### src/rtl/fifo_pkg.sv
// Shared sizing and pointer helpers for the parameterised FIFO.
package fifo_pkg;

  function automatic int ptr_width(input int depth);
    return (depth > 1) ? $clog2(depth) : 1;
  endfunction

  function automatic int cnt_width(input int depth);
    return $clog2(depth + 1);
  endfunction

  // Increment with wrap at depth-1, so non-power-of-two depths work.
  function automatic int ptr_inc(input int ptr, input int depth);
    return (ptr == depth - 1) ? 0 : ptr + 1;
  endfunction

endpackage

### src/rtl/fifo_ram.sv
// Simple dual-port storage: one write port, one registered read port, no reset.
module fifo_ram #(
  parameter int WIDTH = 8,
  parameter int DEPTH = 10,
  parameter int AW    = 4
) (
  input  logic             clock,
  input  logic             i_we,
  input  logic [AW-1:0]    i_waddr,
  input  logic [WIDTH-1:0] i_wdata,
  input  logic             i_re,
  input  logic [AW-1:0]    i_raddr,
  output logic [WIDTH-1:0] o_rdata
);

  logic [WIDTH-1:0] r_mem [DEPTH];
  logic [WIDTH-1:0] r_rdata;

  // Read-before-write: a read and write to the same entry returns the old word.
  always_ff @(posedge clock) begin
    if (i_we) r_mem[i_waddr] <= i_wdata;
    if (i_re) r_rdata <= r_mem[i_raddr];
  end

  assign o_rdata = r_rdata;

endmodule

### src/rtl/fifo_param.sv
// Synchronous FIFO with arbitrary depth, occupancy flags and overflow/underflow pulses.
module fifo_param
  import fifo_pkg::*;
#(
  parameter  int WIDTH    = 8,
  parameter  int DEPTH    = 10,
  parameter  int AF_LEVEL = DEPTH - 2,
  parameter  int AE_LEVEL = 2,
  localparam int CW       = cnt_width(DEPTH)
) (
  input  logic             clock,
  input  logic             rst_n,
  input  logic             clr,
  input  logic             w,
  input  logic             r,
  input  logic [WIDTH-1:0] DATAIN,
  output logic [WIDTH-1:0] DATAOUT,
  output logic             dout_valid,
  output logic             full,
  output logic             empty,
  output logic             almost_full,
  output logic             almost_empty,
  output logic [CW-1:0]    count,
  output logic             overflow,
  output logic             underflow
);

  localparam int PW = ptr_width(DEPTH);

  logic [PW-1:0]    r_wptr, r_rptr;
  logic [CW-1:0]    r_count;
  logic             r_dout_valid, r_overflow, r_underflow;
  logic             r_have_rd;
  logic             w_rd_ok, w_wr_ok;
  logic [WIDTH-1:0] w_ram_q;

  assign empty        = (r_count == '0);
  assign full         = (r_count == CW'(DEPTH));
  assign almost_full  = (r_count >= CW'(AF_LEVEL));
  assign almost_empty = (r_count <= CW'(AE_LEVEL));
  assign count        = r_count;

  assign w_rd_ok = r & ~empty;
  assign w_wr_ok = w & (~full | w_rd_ok);

  fifo_ram #(.WIDTH(WIDTH), .DEPTH(DEPTH), .AW(PW)) u_ram (
    .clock   (clock),
    .i_we    (w_wr_ok & ~clr),
    .i_waddr (r_wptr),
    .i_wdata (DATAIN),
    .i_re    (w_rd_ok & ~clr),
    .i_raddr (r_rptr),
    .o_rdata (w_ram_q)
  );

  // The RAM read register has no reset, so mask it until a post-reset read lands.
  assign DATAOUT = r_have_rd ? w_ram_q : '0;

  always_ff @(posedge clock or negedge rst_n) begin
    if (!rst_n) begin
      r_wptr       <= '0;
      r_rptr       <= '0;
      r_count      <= '0;
      r_dout_valid <= 1'b0;
      r_overflow   <= 1'b0;
      r_underflow  <= 1'b0;
      r_have_rd    <= 1'b0;
    end else if (clr) begin
      r_wptr       <= '0;
      r_rptr       <= '0;
      r_count      <= '0;
      r_dout_valid <= 1'b0;
      r_overflow   <= 1'b0;
      r_underflow  <= 1'b0;
    end else begin
      if (w_wr_ok) r_wptr <= PW'(ptr_inc(int'(r_wptr), DEPTH));
      if (w_rd_ok) begin
        r_rptr    <= PW'(ptr_inc(int'(r_rptr), DEPTH));
        r_have_rd <= 1'b1;
      end
      case ({w_wr_ok, w_rd_ok})
        2'b10:   r_count <= r_count + 1'b1;
        2'b01:   r_count <= r_count - 1'b1;
        default: r_count <= r_count;
      endcase
      r_dout_valid <= w_rd_ok;
      r_overflow   <= w & ~w_wr_ok;
      r_underflow  <= r & empty;
    end
  end

  assign dout_valid = r_dout_valid;
  assign overflow   = r_overflow;
  assign underflow  = r_underflow;

endmodule
### config.mk
export PLATFORM = ihp-sg13g2
export DESIGN_NAME = fifo_param
export DESIGN_NICKNAME = d
export VERILOG_FILES = /design/src/rtl/fifo_pkg.sv /design/src/rtl/fifo_ram.sv /design/src/rtl/fifo_param.sv
export SDC_FILE = /design/constraint.sdc
export NUM_CORES = 1
export LEC_CHECK = 0
export ABC_AREA = 1
export BUFFER_PORTS_ARGS = -buffer_cell sg13g2_buf_4
export CORE_ASPECT_RATIO = 0.9
export CORE_MARGIN = 20
export CORE_UTILIZATION = 33
export CTS_BUF_LIST = sg13g2_buf_8
export CTS_CLUSTER_SIZE = 4
export DETAILED_ROUTE_END_ITERATION = 8
export SLEW_MARGIN = 0
export SYNTH_ARGS = -nofsm -noshare
export SYNTH_HDL_FRONTEND = slang
export SYNTH_HIERARCHICAL = 1
export SYNTH_SLANG_ARGS = --single-unit
### constraint.sdc
create_clock -name clock -period 1.6 [get_ports clock]
set_clock_uncertainty 0.15 [all_clocks]
set_input_delay 0.08 -clock clock [delete_from_list [all_inputs] [get_ports clock]]
set_output_delay 0.08 -clock clock [all_outputs]
set_load 0.005 [all_outputs]
Word level (Yosys, flattened, before mapping):

Memory sizes are Yosys's and may differ from the RTL's. A register that Yosys moved wholly into a read port is not among the register bits.
Cells that the tools add are included.

* bitwise gates (word level): 11
* muxes and demuxes: 14
* $add $sub $neg: 4
* reduce and logical (&&, ||, !) cells: 5
* order comparisons: 2
* equal/unequal tests: 5

Operators by type and width (count)
* $mux W4: 7
* $add A4 B1 Y4 const B: 3
* $eq A4 B4 Y1 const B: 3
* $mux W8: 1
* $pmux W4 S2: 1
* $and A1 B1 Y1: 6
* $mux W1: 5
* $ge A4 B4 Y1 const B: 1
* $le A4 B2 Y1 const B: 1
* $logic_not A4 Y1: 1
* $not A1 Y1: 4
* $reduce_bool A2 Y1: 2
* $sub A4 B1 Y4 const B: 1
* $reduce_bool A3 Y1: 1
* $eq A2 B1 Y1 const B: 1
* $eq A2 B2 Y1 const B: 1
* $reduce_and A2 Y1: 1
* $or A1 B1 Y1: 1

* output and inout port bits: 19
* flip-flop bits (word level): 16
* RAM bits: 80
* memories: 1
* input port bits: 13

Memory list
* u_ram.r_mem: depth 10, bits a word 8, rd ports 1, clocked after Yosys merged registers in 1, wr ports 1, RTL line fifo_ram.sv:16 `logic [WIDTH-1:0] r_mem [DEPTH];`

Depth between registers and ports, before layout:

Gate-level depths: netlist of the first run.

* depth in word-level cells: 8
* mapped depth: 12

Cells and area by module:

The synthesis of the first run kept the hierarchy.

By module, submodules not included
* fifo_ram: instances 1, area each 7725.7 um^2, cells an instance 491, sequential area each 4311.0 um^2
* fifo_param: instances 1, area each 1689.2 um^2, cells an instance 123, sequential area each 783.8 um^2

Worst setup path after synthesis of the first run:

Ideal clock, no wire load.

* path type: register to register
* start: register r_count[2], in the netlist count[2]
* end: memory u_ram.r_mem[8][1]
* path slack: 0.180 ns
* arrival time: 1.142 ns
* library setup time: 0.128 ns
* stages on the path, launching flop included: 10
* cell sequence: dfrbpq_1 -> nor2_1 -> nand3_1 -> nand2_1 -> nor2_1 -> inv_1 -> nor3_1 -> nand2_2 -> buf_4 -> o21ai_1

* cells in the longest elaborated chain, start to end: 8
* elaborated cells between the ends (all ways): 10
* classes of those cells: eq/ne (1); mux (2); bitwise (6); reduce/logical (1)

RTL lines
* from (decl): RTL line fifo_param.sv:31 `logic [CW-1:0] r_count;`
* from (signal assigned): RTL line fifo_param.sv:82 `2'b10: r_count <= r_count + 1'b1;`
* from (signal assigned): RTL line fifo_param.sv:83 `2'b01: r_count <= r_count - 1'b1;`
* from (signal assigned): RTL line fifo_param.sv:84 `default: r_count <= r_count;`
* $logic_not A4 Y1: RTL line fifo_param.sv:37 `assign empty = (r_count == '0);`
* $not A1 Y1: RTL line fifo_param.sv:43 `assign w_rd_ok = r & ~empty;`
* $and A1 B1 Y1: RTL line fifo_param.sv:43
* $or A1 B1 Y1 *: RTL line fifo_param.sv:44 `assign w_wr_ok = w & (~full | w_rd_ok);`
* $and A1 B1 Y1 *: RTL line fifo_param.sv:44
* $and A1 B1 Y1 *: RTL line fifo_param.sv:48 `.i_we (w_wr_ok & ~clr),`
* $mux W1 *: RTL line fifo_ram.sv:21 `if (i_we) r_mem[i_waddr] <= i_wdata;`
* $mux W1 (implied by the code) *: RTL line fifo_ram.sv:21
* to (decl): RTL line fifo_ram.sv:16

Every way passes the cells marked *; elsewhere a longest branch is shown, timed or not.

Worst setup path after layout of the first run:

* start: input w
* end: memory u_ram.r_mem[0][0]

* cells in the longest elaborated chain, start to end: 4

RTL lines
* from (decl): RTL line fifo_param.sv:14 `input logic w,`
* $and A1 B1 Y1: RTL line fifo_param.sv:44
* $and A1 B1 Y1: RTL line fifo_param.sv:48
* $mux W1: RTL line fifo_ram.sv:21
* $mux W1 (implied by the code): RTL line fifo_ram.sv:21

Every way passes these cells.

==> results.md, run 1 <==
Routing:
- Dividing the detail-routed wire length by the instance count gives 21.7 µm.
- The number of iterations in the first detailed-routing pass is 4.
- For this block, the initial DRC count from the detailed router was 154.
- In the routed design, unresolved DRC markers number 0.
- The detail-routed via count per cell is 5.36.
- The count of nets left with antenna violations once routing finished came out at 0.
- The routed layout has approximately 4.3k vias.
- Wires add up to 17,400 µm.

Worst hold path:
- The path class of the tightest hold or removal check is in2reg.
- The path with the worst hold slack has its endpoint at u_ram/r_mem[0][7]$_DFFE_PP_.
- In this run the most critical hold path is launched from DATAIN[7].
- Along the worst hold path, the cell count comes to 3.

Timing:
- For the final routed database, the setup TNS stands at 0 ns.
- The number of endpoints with negative hold slack in the final report was 0.
- The worst path uses around 90% of the clock period.
- The max-slew violation total from the final report was 0.
- For the pin with the worst max-slew slack, the measured transition is between 0.2 and 0.3 ns.
- Across all setup checks in the final design, the least slack found is 0.162 ns.
- The worst path needs roughly 1.4 ns of the cycle, external delays included.
- The fmax is 696 MHz.
- Setup violations remaining at the end of the flow were counted as 0.
- The worst pin sits at a relative slew slack of 89.5%.
- Setup repair after global routing left no endpoint under its margin.
- The max-fanout violation count is 1.

Layout:
- The proportion of layout cells with a drive suffix above 1 is 12.5%.
- After routing the design area is 0.0113 mm².
- The final core utilization is 41.0%.
- For this run, the post-layout net count is 809.
- The number of antenna diodes is 0.
- The area overhead of the layout relative to synthesis is 19.9%.

Floorplanning:
- During I/O placement, the number of pins put on the boundary was 32.
- Tap insertion was completed with 0 tapcells.
- The floorplan die area is around 0.044 mm².
- In this run the horizontal extent of the chip is 218 µm.
- For this configuration, the core starts out at a cell density of 34.2%.
- The number of cell rows is 41.
- The die is 200 µm tall.
- The core region is around 0.028 mm².

Setup path:
- By instance count, the cell type seen most on the critical path is sg13g2_buf_1.
- STA classifies the critical path startpoint as a primary input.
- The capture point of the worst reg-to-reg path is u_ram/r_mem[0][0]$_DFFE_PP_.
- The maximum cell stage delay along the critical path is 0.35 ns.
- For this design, the slowest cell found on the critical path is sg13g2_dlygate4sd3_1.
- The class of the most critical setup path is in2reg.
- The critical-path maximum fanout is 6.
- STA puts the critical path data required time at approximately 1.6 ns.
- On the critical path the largest part of the delay comes from buffers and inverters.
- The number of buffers and inverters on the critical path is 5.
- Counting cells, the worst reg-to-reg path comes to 11.
- The worst register-to-register path begins at count[1]$_DFFE_PN0P_.
- The setup check on the worst reg-to-reg path leaves a slack of 0.17 ns.
- The worst setup path is captured at a flip-flop.
- Data arrives at the worst endpoint at 1.38 ns.
- Traced cell by cell, the critical path runs through dlygate4sd3_1 -> buf_4 -> nand2_1 -> nor2_2 -> inv_1 -> nor3_2 -> buf_1 -> nand2_2 -> buf_1 -> o21ai_1.

Placement:
- The count of port buffers added during placement is 31.
- At the end of routability-driven placement, the weighted congestion stood at 0.490.
- Once detailed placement completed, the half-perimeter wirelength came to 13,400 µm.
- The area after detailed placement is around 0.011 mm².
- The minimum setup slack after placement is a little over 0.09 ns.

Job:
- The max-cap violation count is 0.

CTS:
- Buffers inserted during clock tree synthesis total 17.
- The CTS tree is built.
- The H-tree generated during clock tree synthesis spans 4 levels.
- The clock net sink count is 104.
- The clock reaches the later pin of the worst-skew pair after approximately 0.23 ns.
- Clock-pin slew was measured on the worst setup and hold paths at around 0.03 ns.
- The tree is rooted in a sg13g2_buf_8.
- No sink is reached through more buffers than the 2 on the longest clock path.

Synthesis:
- The count of cell types in the netlist is 30.
- The synthesized instance count is 614.
- The share of synthesized area occupied by flip-flops and latches is a little over half.
- The number of warning messages in the yosys log is 4.
- Each instance of the synthesized netlist takes up on average approximately 15 µm².
- The synthesized design contains 104 register bits.
- The summed instance area of the synthesized netlist is 0.00941 mm².

GRT:
- The total global routing overflow is 0.
- The number of antenna violations at the first check in global routing was 0.
- The wire length of the first global-routing pass is 27,500 µm.
- Entering global routing, the biggest net connects 17 pins.
- Global routing used 5.48% of the available tracks across all layers.
- The number of global-route vias before repair came to 4,370.

Pwr:
- The power share of the clock group is 19.3%.
- The power density over the cells is 657 mW/mm².
- Total power for the finished layout comes to 7.43 mW.
- Net switching is ~23% of the power.
- Per report_power, the sequential group accounts for 59.5% of the total.
- Internal power comes to 5.73 mW.
- For this design the static power due to leakage is 1060 nW.
- For this design the total switching power over the nets is 1.69 mW.
- IR analysis of the VDD net gives a maximum drop of 45.2 mV.
- The combinational cell fraction of total power is 21.2%.

Status:
- The final reports fail on fanout limit.
- The flow ran to the end, but the final reports show violations.
routing by layer:
layer	track usage [%]	routed length, µm
Metal5	0	0
Metal2	12.5	8620
Metal3	9.68	8530
Metal4	0	248
kinds of logic (layout without fill, tap and decap cells):
group,count (synthesis),count (layout),synth area share (%)
flip-flops,104,104,54.1
AND/OR/NAND/NOR,302,302,26.2
XOR/XNOR,6,6,0.925
other,1,88,0.0771
multiplexers,3,3,0.578
buffers and inverters,86,187,7.19
AO/OA/AOI/OAI,112,112,10.9
cell usage after synthesis:
cell / number / area share, %
sg13g2_nand2_1: 172 / 13
sg13g2_dfrbpq_1: 104 / 54
sg13g2_o21ai_1: 79 / 7.6
sg13g2_nand3_1: 59 / 5.7
sg13g2_inv_1: 53 / 3.1
sg13g2_a21oi_1: 31 / 3.0
sg13g2_nor2_1: 25 / 1.9
sg13g2_nand2_2: 17 / 2.0
sg13g2_buf_2: 12 / 1.2
sg13g2_buf_4: 8 / 1.2
sg13g2_nand2b_1: 8 / 0.77
sg13g2_buf_1: 5 / 0.39
sg13g2_buf_8: 4 / 1.0
sg13g2_nor2_2: 4 / 0.46
sg13g2_nor2b_1: 4 / 0.39
sg13g2_xnor2_1: 4 / 0.62
sg13g2_inv_2: 3 / 0.23
sg13g2_mux2_1: 3 / 0.58
sg13g2_nor2b_2: 3 / 0.40
sg13g2_nor3_1: 3 / 0.29
sg13g2_nor3_2: 3 / 0.52
sg13g2_xor2_1: 2 / 0.31
sg13g2_a21oi_2: 1 / 0.15
sg13g2_a221oi_1: 1 / 0.15
sg13g2_and3_1: 1 / 0.13
sg13g2_inv_4: 1 / 0.12
sg13g2_nand2b_2: 1 / 0.15
sg13g2_nand3b_1: 1 / 0.13
sg13g2_nand4_1: 1 / 0.12
sg13g2_tiehi: 1 / 0.077
layout make-up:
type	count	area [µm²]
Timing Repair Buffer	105	1150
Clock inverter	8	43.5
Multi-Input combinational cell	423	3650
Tie cell	88	639
Fill cell	1743	16200
Sequential cell	104	5090
Inverter	57	321
Clock buffer	17	401
placed cells by master, fill, tap and decap left out, drive strengths merged:
master / n
dlygate4sd3: 12
a21oi: 32
xor2: 2
nand2: 189
nand3b: 1
tiehi: 88
xnor2: 4
nand2b: 9
o21ai: 79
nand3: 59
and3: 1
dfrbpq: 104
nor2: 29
inv: 65
nand4: 1
mux2: 3
nor2b: 7
a221oi: 1
buf: 110
nor3: 6
worst reg2reg max path: cells and delay by family, from the launching register on:
family,cells,stage delay (ns)
simple gates,6,0.48
flops,1,0.17
compound gates,1,0.11
buf+inv,4,0.39
sequential cells by signal, summed over array words and instances (netlist names), 4 cells and up:
name,flops
r_wptr,4
u_ram/o_rdata,8
r_rptr,4
u_ram/r_mem,80
count,4
through the flow:
step,instances,hold slack (ns)
2_1_floorplan,701,-0.0142
3_3_place_gp,763,0.0947
3_5_place_dp,763,0.0929
4_1_cts,800,0.0145
5_1_grt,802,0.0270
6_report,802,0.0171
repair_timing:
action | CTS | global route
resized for setup | 0 | 3
setup endpoints to repair | 0 | 11
hold endpoints to repair | 30 | 0
setup buffers | 0 | 2
hold buffers | 12 | 0
how the worst max path moves through the flow:
stage	slack (ns)	from	depth (start not counted)	to
2_1_floorplan	0.18	count[2]$_DFFE_PN0P_	9	u_ram/r_mem[8][1]$_DFFE_PP_
3_3_place_gp	0.14	count[1]$_DFFE_PN0P_	11	u_ram/r_mem[6][7]$_DFFE_PP_
3_5_place_dp	0.09	count[1]$_DFFE_PN0P_	11	u_ram/r_mem[6][7]$_DFFE_PP_
4_1_cts	0.09	count[1]$_DFFE_PN0P_	11	u_ram/r_mem[6][7]$_DFFE_PP_
5_1_grt	0.04	count[1]$_DFFE_PN0P_	11	u_ram/r_mem[1][3]$_DFFE_PP_
6_report	0.16	w	10	u_ram/r_mem[0][0]$_DFFE_PP_
power groups by stage:
stage	Sequential [mW]	Clock, mW	Combinational (mW)
2_1_floorplan	4.42	0	0.953
3_3_place_gp	4.45	0	1.53
3_5_place_dp	4.46	0	1.55
4_1_cts	4.42	1.46	1.59
5_1_grt	4.46	1.54	1.79
6_report	4.42	1.43	1.58
Note: power is estimated with default switching activity, not from simulation.
==> run 2: changes to the inputs <==
--- a/config.mk
+++ b/config.mk
@@ -15,2 +15,3 @@
 export DETAILED_ROUTE_END_ITERATION = 8
+export PLACE_DENSITY_LB_ADDON = 0.12
 export SLEW_MARGIN = 0
--- a/constraint.sdc
+++ b/constraint.sdc
@@ -4,2 +4,2 @@
 set_output_delay 0.08 -clock clock [all_outputs]
-set_load 0.005 [all_outputs]
+set_load 0.01 [all_outputs]
==> results.md, run 2 (synthesis gave the netlist of run 1 again) <==
Status:
- Violations in the final reports: fanout limit (unchanged).
- Result of the run: finished with violations (unchanged).

Setup path:
- The maximum cell stage delay along the critical path is 0.39 ns (was 0.35 ns).
- The data required time of the critical path is 1.56 ns (was 1.55 ns).
- The startpoint type of the worst setup path is a flip-flop (was primary input).
- The critical path's top delay family is buffers and inverters (unchanged).
- The standard cell with the maximum stage delay on the critical path is sg13g2_dlygate4sd3_1 (unchanged).
- The critical path buffer and inverter count is 3 (was 5).
- The class of the most critical setup path is reg2reg (was in2reg).
- Cell-by-cell listing of the critical path: buf_1 -> nor2_2 -> nand2_2 -> nand2_2 -> inv_2 -> nand3_1 -> a221oi_1 -> dlygate4sd3_1 (was dlygate4sd3_1 -> buf_4 -> nand2_1 -> nor2_2 -> inv_1 -> nor3_2 -> buf_1 -> nand2_2 -> buf_1 -> o21ai_1).
- The data arrival time of the critical path was 1.41 ns (was 1.38 ns).
- The critical-path maximum fanout is 5 (was 6).
- The cell type with the highest occurrence count on the critical path was sg13g2_nand2_2 (was sg13g2_buf_1).
- The critical path endpoint category is a flip-flop (unchanged).

Placement:
- The global placer's final weighted congestion came to 0.494 (was 0.490).
- The minimum setup slack after placement is 0.0534 ns (was 0.0930 ns).
- The count of port buffers added during placement was 31 (unchanged).
- The half-perimeter wire length after detailed placement is 14,500 µm (was 13,400 µm).

CTS:
- The number of buffers on the longest clock path is 2 (unchanged).
- The clock slew seen by the registers of the worst setup and hold paths is 0.03 ns (about the same).
- The CTS buffer count is 17 (unchanged).
- The CTS tree was built (unchanged).
- The clock net sink count is 104 (unchanged).
- The H-tree depth was 4 (unchanged).
- The root buffer cell is sg13g2_buf_8 (unchanged).
- The clock latency on the worst-skew pair was 0.23 ns (about the same).

Pwr:
- The internal power component was 5.73 mW (about the same).
- The static leakage power is 1060 nW (about the same).
- The worst IR drop on VDD is 16.6 mV (was 45.2 mV).
- The power share of the clock group is 19.1% (was 19.3%).
- The overall power consumption was 7.48 mW (was 7.43 mW).
- The combinational cell fraction of total power came to 21.8% (was 21.2%).
- The reported net switching power was 1.75 mW (was 1.69 mW).
- The power share of the sequential group is 59.0% (was 59.5%).
- The power density over the cells was 658 mW/mm² (was 657 mW/mm²).
- The switching share of total power was 23.4% (was 22.8%).

GRT:
- The total global routing overflow is 0 (unchanged).
- The wire length of the first global-routing pass came to 29,300 µm (was 27,500 µm).
- The number of global-route vias before repair is 4,424 (was 4,370).
- The largest net degree at the start of global routing is 17 (unchanged).
- The number of antenna violations at the first check in global routing is 0 (unchanged).
- The overall track demand over capacity in global routing is 5.85% (was 5.48%).

Timing:
- The slack of the critical path was 0.152 ns (was 0.162 ns).
- The worst slew margin relative to its limit is 90.2% (was 89.5%).
- The max-slew violation total from the final report was 0 (unchanged).
- The worst hold slack after final layout is 0.0227 ns (was 0.0171 ns).
- The fmax is 691 MHz (was 696 MHz).
- RSZ-0062 raised after global routing: true (was false).
- The ratio of final minimum period to clock period is 90.5% (was 89.8%).
- The setup violation total in the final timing report is 0 (unchanged).
- The max-fanout violation count is 1 (unchanged).
- The number of endpoints with negative hold slack in the final report is 0 (unchanged).
- The post-route minimum period is 1.45 ns (was 1.44 ns).
- The slew at the pin closest to its max-slew limit is 0.244 ns (was 0.263 ns).

Routing:
- The routed via count is 4,270 (was 4,302).
- The count of unresolved DRC violations after routing is 0 (unchanged).
- The DRC violation total after the first TritonRoute iteration is 149 (was 154).
- The detail-routed via count per cell is 5.31 (was 5.36).
- The number of iterations in the first detailed-routing pass is 4 (unchanged).
- The per-cell routed wire length is 22.9 µm (was 21.7 µm).
- The number of routed nets with antenna violations came to 0 (unchanged).
- The wire length after detailed routing came to 18,400 µm (was 17,400 µm).

Layout:
- The proportion of layout cells with a drive suffix above 1 is 13.1% (was 12.5%).
- The number of flip-flops under the largest register name came to 80 (unchanged).
- The number of antenna diodes is 0 (unchanged).
- The area overhead of the layout relative to synthesis is 20.8% (was 19.9%).
- Commonest cells after routing, fill and taps aside: sg13g2_nand2_1, sg13g2_dfrbpq_1, sg13g2_tiehi (unchanged).
- The most frequent standard cell in the layout excluding fill and tap cells is sg13g2_nand2_1 (unchanged).
- The register ranked first by flip-flop count was u_ram/r_mem (unchanged).
- The number of nets at the end of the flow is 811 (was 809).
- The final core utilization came to 41.3% (was 41.0%).

Job:
- The max-cap violation count is 0 (unchanged).

Worst hold path:
- The class of the worst hold path is in2reg (unchanged).

Floorplanning:
- The floorplan die area was 0.0437 mm² (unchanged).
- The width of the die is 218 µm (unchanged).
- The number of cell rows is 41 (unchanged).
- The number of well taps came to 0 (unchanged).
- The y dimension of the die was 200 µm (unchanged).
- The core footprint is 0.0275 mm² (unchanged).
- The initial core utilization is 34.2% (unchanged).
- The number of I/O pins is 32 (unchanged).
## run 2: cell count changes in the layout (fill, tap and decap cells not counted)
cell / delta
sg13g2_buf_2: -4
sg13g2_buf_8: +3
sg13g2_dfrbpq_1: -1
sg13g2_dfrbpq_2: +1
sg13g2_inv_1: -2
sg13g2_inv_2: +2
sg13g2_buf_4: +3
## run 2: per-layer routing
| metal | track usage (%) | vias to the layer above | wire length, µm |
|---|---|---|---|
| Metal1 | - | 2345 | - |
| Metal2 | 13.4 | 1868 | 9100 |
| Metal3 | 10.3 | 55 | 8860 |
| Metal4 | 0.0617 | 2 | 389 |
| Metal5 | 0 | - | 23 |
## run 2: power by group through the flow
stage	combinational [mW]	clock (mW)	sequential [mW]
global route	1.87	1.57	4.45
finish	1.63	1.43	4.42
detailed placement	1.63	0	4.45
CTS	1.66	1.48	4.42
floorplan	0.979	0	4.43
global placement	1.63	0	4.45
## run 2: layout make-up
cell class,instances,area [µm²]
fill,1760,16100
multi-input combinational,423,3650
clock inverter,8,43.5
inverter,57,325
sequential,104,5100
timing repair buffer,107,1220
clock buffer,17,401
tie,88,639
## run 2: through the flow
| stage | instance area (µm²) | std cells | TNS (ns) |
|---|---|---|---|
| after CTS | 11300 | 801 | 0 |
| after detailed placement | 10700 | 764 | 0 |
| after global routing | 11400 | 804 | -0.00421 |
| after floorplan | 10000 | 701 | 0 |
| final | 11400 | 804 | 0 |
| after global placement | 10700 | 764 | 0 |
## run 2: final timing paths
kind / from / slack, ns / end / cells after the start
setup reg to reg: count[0]$_DFFE_PN0P_ / 0.15 / r_rptr[2]$_DFFE_PN0P_ / 8
hold reg to reg: u_ram/r_mem[7][3]$_DFFE_PP_ / 0.14 / u_ram/r_mem[7][3]$_DFFE_PP_ / 2
min in group asynchronous: rst_n / 0.13 / r_rptr[3]$_DFFE_PN0P_ / 2
setup / recovery: count[0]$_DFFE_PN0P_ / 0.15 / r_rptr[2]$_DFFE_PN0P_ / 8
max in group asynchronous: rst_n / 1.14 / count[2]$_DFFE_PN0P_ / 2
hold / removal: r / 0.02 / r_rptr[0]$_DFFE_PN0P_ / 5
## run 2: what timing repair did
item | in CTS | in global routing
setup buffers | 0 | 3
hold buffers | 12 | 0
gates resized for setup | 0 | 10
setup endpoints to repair | 0 | 38
hold endpoints to repair | 27 | 0
## run 2: tightest hold or removal path, cell delays in order
cell and delay [ns]:
sg13g2_buf_4 0.06, sg13g2_nand2_2 0.04, sg13g2_inv_2 0.05, sg13g2_nand2_2 0.08, sg13g2_o21ai_1 0.06
==> run 3: changes to the inputs <==
ABC_AREA = default   (was 1)
==> results.md, run 3 <==
Setup path:
- The critical path endpoint category is a flip-flop (unchanged).
- The data required time of the critical path is 1.56 ns (about the same).
- The critical path depth in cells was 9 (was 8).
- The critical-path maximum fanout is 8 (was 5).
- The startpoint type of the worst setup path is a primary input (was flip-flop).
- The critical path's top delay family is buffers and inverters (unchanged).
- The number of cell instances on the worst register-to-register path came to 8 (unchanged).
- The standard cell with the maximum stage delay on the critical path was sg13g2_dlygate4sd3_1 (unchanged).
- Cell-by-cell listing of the critical path: dlygate4sd3_1 -> buf_4 -> inv_1 -> nor3_2 -> nor2b_2 -> nand2b_2 -> nor3_2 -> buf_4 -> mux2_1 (was buf_1 -> nor2_2 -> nand2_2 -> nand2_2 -> inv_2 -> nand3_1 -> a221oi_1 -> dlygate4sd3_1).
- The maximum cell stage delay along the critical path was 0.35 ns (was 0.39 ns).
- The critical path buffer and inverter count is 4 (was 3).
- The data arrival time of the critical path was 1.46 ns (was 1.41 ns).
- The class of the most critical setup path is in2reg (was reg2reg).

GRT:
- The wire length of the first global-routing pass is 25,300 µm (was 29,300 µm).
- The total global routing overflow is 0 (unchanged).
- The number of antenna violations at the first check in global routing came to 0 (unchanged).
- The largest net degree at the start of global routing came to 17 (unchanged).
- The overall track demand over capacity in global routing is 5.29% (was 5.85%).
- The number of global-route vias before repair is 3,743 (was 4,424).

Pwr:
- The worst IR drop on VDD is 4.53 mV (was 16.6 mV).
- The power density over the cells is 578 mW/mm² (was 658 mW/mm²).
- The combinational cell fraction of total power is 13.9% (was 21.8%).
- The overall power consumption was 6.47 mW (was 7.48 mW).
- The internal power component is 5.31 mW (was 5.73 mW).
- The power share of the clock group is 22.6% (was 19.1%).
- The reported net switching power is 1.16 mW (was 1.75 mW).
- The static leakage power is 1060 nW (about the same).
- The power share of the sequential group came to 63.5% (was 59.0%).
- The switching share of total power is 17.9% (was 23.4%).

Job:
- The max-cap violation count is 0 (unchanged).

Placement:
- The instance count after placement with tap cells included was 573 (was 764).
- The minimum setup slack after placement is 0.0502 ns (was 0.0534 ns).
- The half-perimeter wire length after detailed placement was 12,100 µm (was 14,500 µm).
- The global placer's final weighted congestion was 0.492 (was 0.494).
- The count of port buffers added during placement is 31 (unchanged).
- The area after detailed placement is 0.0105 mm² (was 0.0107 mm²).

Layout:
- Commonest cells after routing, fill and taps aside: sg13g2_dfrbpq_1, sg13g2_mux2_1, sg13g2_tiehi (was sg13g2_nand2_1, sg13g2_dfrbpq_1, sg13g2_tiehi).
- The final core utilization is 41.0% (was 41.3%).
- The number of nets at the end of the flow is 618 (was 811).
- The register ranked first by flip-flop count is u_ram/r_mem (unchanged).
- The area overhead of the layout relative to synthesis came to 20.8% (about the same).
- The number of antenna diodes is 0 (unchanged).
- The proportion of layout cells with a drive suffix above 1 is 14.1% (was 13.1%).
- The most frequent standard cell in the layout excluding fill and tap cells is sg13g2_dfrbpq_1 (was sg13g2_nand2_1).
- The area of all placed cells without fillers is 0.0112 mm² (was 0.0114 mm²).
- The number of flip-flops under the largest register name came to 80 (unchanged).
- The final standard cell count with taps included and fillers excluded is 618 (was 804).

Synthesis:
- The summed instance area of the synthesized netlist came to 0.00927 mm² (was 0.00941 mm²).
- The synthesized instance count is 433 (was 614).
- Main area contributors after synthesis: sg13g2_dfrbpq_1, sg13g2_mux2_1, sg13g2_mux4_1 (was sg13g2_dfrbpq_1, sg13g2_nand2_1, sg13g2_o21ai_1).
- The area fraction of the dominant cell type after synthesis is 54.9% (was 54.1%).
- The library cell with the largest summed area after synthesis is sg13g2_dfrbpq_1 (unchanged).
- The register bit count reported by yosys was 104 (unchanged).
- The number of warning messages in the yosys log came to 4 (unchanged).
- The most common flop cell mapped by yosys was sg13g2_dfrbpq_1 (unchanged).
- Most used standard cells in the synthesized netlist: sg13g2_dfrbpq_1, sg13g2_mux2_1, sg13g2_a21oi_1, sg13g2_o21ai_1, sg13g2_nor2b_1 (was sg13g2_nand2_1, sg13g2_dfrbpq_1, sg13g2_o21ai_1, sg13g2_nand3_1, sg13g2_inv_1).
- The share of synthesized area occupied by flip-flops and latches is 54.9% (was 54.1%).
- The count of cell types in the netlist is 38 (was 30).
- The dominant cell by count in the synthesized netlist is sg13g2_dfrbpq_1 (was sg13g2_nand2_1).
- The average footprint of a synthesized cell is 21.4 µm² (was 15.3 µm²).

Routing:
- The DRC violation total after the first TritonRoute iteration was 104 (was 149).
- The number of iterations in the first detailed-routing pass is 4 (unchanged).
- The per-cell routed wire length is 26.4 µm (was 22.9 µm).
- The number of routed nets with antenna violations came to 0 (unchanged).
- The routed via count came to 3,450 (was 4,270).
- The count of unresolved DRC violations after routing was 0 (unchanged).
- The detail-routed via count per cell is 5.58 (was 5.31).
- The wire length after detailed routing is 16,300 µm (was 18,400 µm).

Worst hold path:
- The class of the worst hold path is in2reg (unchanged).
- The worst hold path cell count is 3 (was 5).

Timing:
- The setup violation total in the final timing report was 0 (unchanged).
- RSZ-0062 raised after global routing: false (was true).
- The number of endpoints with negative hold slack in the final report is 0 (unchanged).
- The max-fanout violation count is 1 (unchanged).
- The post-route minimum period is 1.49 ns (was 1.45 ns).
- The total negative slack was 0 ns (unchanged).
- The ratio of final minimum period to clock period is 93.4% (was 90.5%).
- The slack of the critical path came to 0.106 ns (was 0.152 ns).
- The fmax is 669 MHz (was 691 MHz).
- The slew at the pin closest to its max-slew limit is 0.276 ns (was 0.244 ns).
- The worst hold slack after final layout is 0.0114 ns (was 0.0227 ns).
- The max-slew violation total from the final report is 0 (unchanged).
- The worst slew margin relative to its limit came to 89.0% (was 90.2%).

CTS:
- The number of buffers on the longest clock path is 2 (unchanged).
- The clock slew seen by the registers of the worst setup and hold paths is 0.03 ns (about the same).
- The H-tree depth is 4 (unchanged).
- The clock latency on the worst-skew pair is 0.23 ns (about the same).
- The clock net sink count is 104 (unchanged).
- The CTS buffer count was 17 (unchanged).
- The root buffer cell is sg13g2_buf_8 (unchanged).
- The CTS tree was built (unchanged).

Floorplanning:
- The width of the die came to 217 µm (was 218 µm).
- The number of I/O pins is 32 (unchanged).
- The floorplan die area was 0.0431 mm² (was 0.0437 mm²).
- The number of well taps came to 0 (unchanged).
- The core footprint is 0.0273 mm² (was 0.0275 mm²).
- The initial core utilization was 34.0% (was 34.2%).
- The number of cell rows is 41 (unchanged).
- The y dimension of the die is 199 µm (was 200 µm).

Status:
- Violations in the final reports: fanout limit (unchanged).
- Result of the run: finished with violations (unchanged).
run 3: per-layer routing:
metal   up-vias  wire [µm]  share of wire [%]  track usage (%)
Metal1     1891          -                  -                -
Metal2     1531       8140                 50             12.1
Metal3       28       8040                 49             9.37
Metal4        0        131               0.80                0
Metal5        -          0                  0                0
run 3: area by class of cell:
class	count	area (µm²)
flip-flops and latches	104	5100
clock buffers	17	401
inverters	11	65.3
repair buffers	96	1130
multi-input cells	287	3780
tie cells	88	639
clock inverters	15	81.6
fillers	1665	16100
run 3: path summary, 6_finish.rpt:
kind / from / endpoint / slack [ns]
setup / recovery: w / u_ram/r_mem[0][3]$_DFFE_PP_ / 0.11
hold / removal: clr / dout_valid$_DFF_PN0_ / 0.01
setup reg to reg: count[1]$_DFFE_PN0P_ / u_ram/r_mem[0][3]$_DFFE_PP_ / 0.11
hold reg to reg: u_ram/o_rdata[7]$_DFFE_PP_ / u_ram/o_rdata[7]$_DFFE_PP_ / 0.16
max in group asynchronous: rst_n / dout_valid$_DFF_PN0_ / 0.79
min in group asynchronous: rst_n / r_rptr[1]$_DFFE_PN0P_ / 0.27
run 3: kinds of logic after synthesis:
logic type / count (synthesis) / synth area share (%)
mux: 96 / 20.5
compound gates: 68 / 7.20
flops: 104 / 54.9
xor+xnor: 3 / 0.470
other cells: 1 / 0.0783
buf+inv: 41 / 4.32
simple gates: 120 / 12.5
run 3: repair_timing:
item,in CTS,in global routing
endpoints found under the setup margin,0,19
hold endpoints to repair,23,0
hold buffers,11,0
setup buffers,0,2
resized for setup,0,3
run 3: worst min-delay path: stages:
cell and delay, ns:
sg13g2_buf_4 0.08, sg13g2_nor3_1 0.06, sg13g2_buf_2 0.12
run 3: power by group through the flow:
stage	logic (mW)	registers (mW)	clock network, mW
floorplan	0.580	4.12	0
global placement	0.882	4.14	0
detailed placement	0.894	4.15	0
CTS	0.921	4.12	1.51
global route	1.01	4.14	1.60
finish	0.899	4.11	1.46
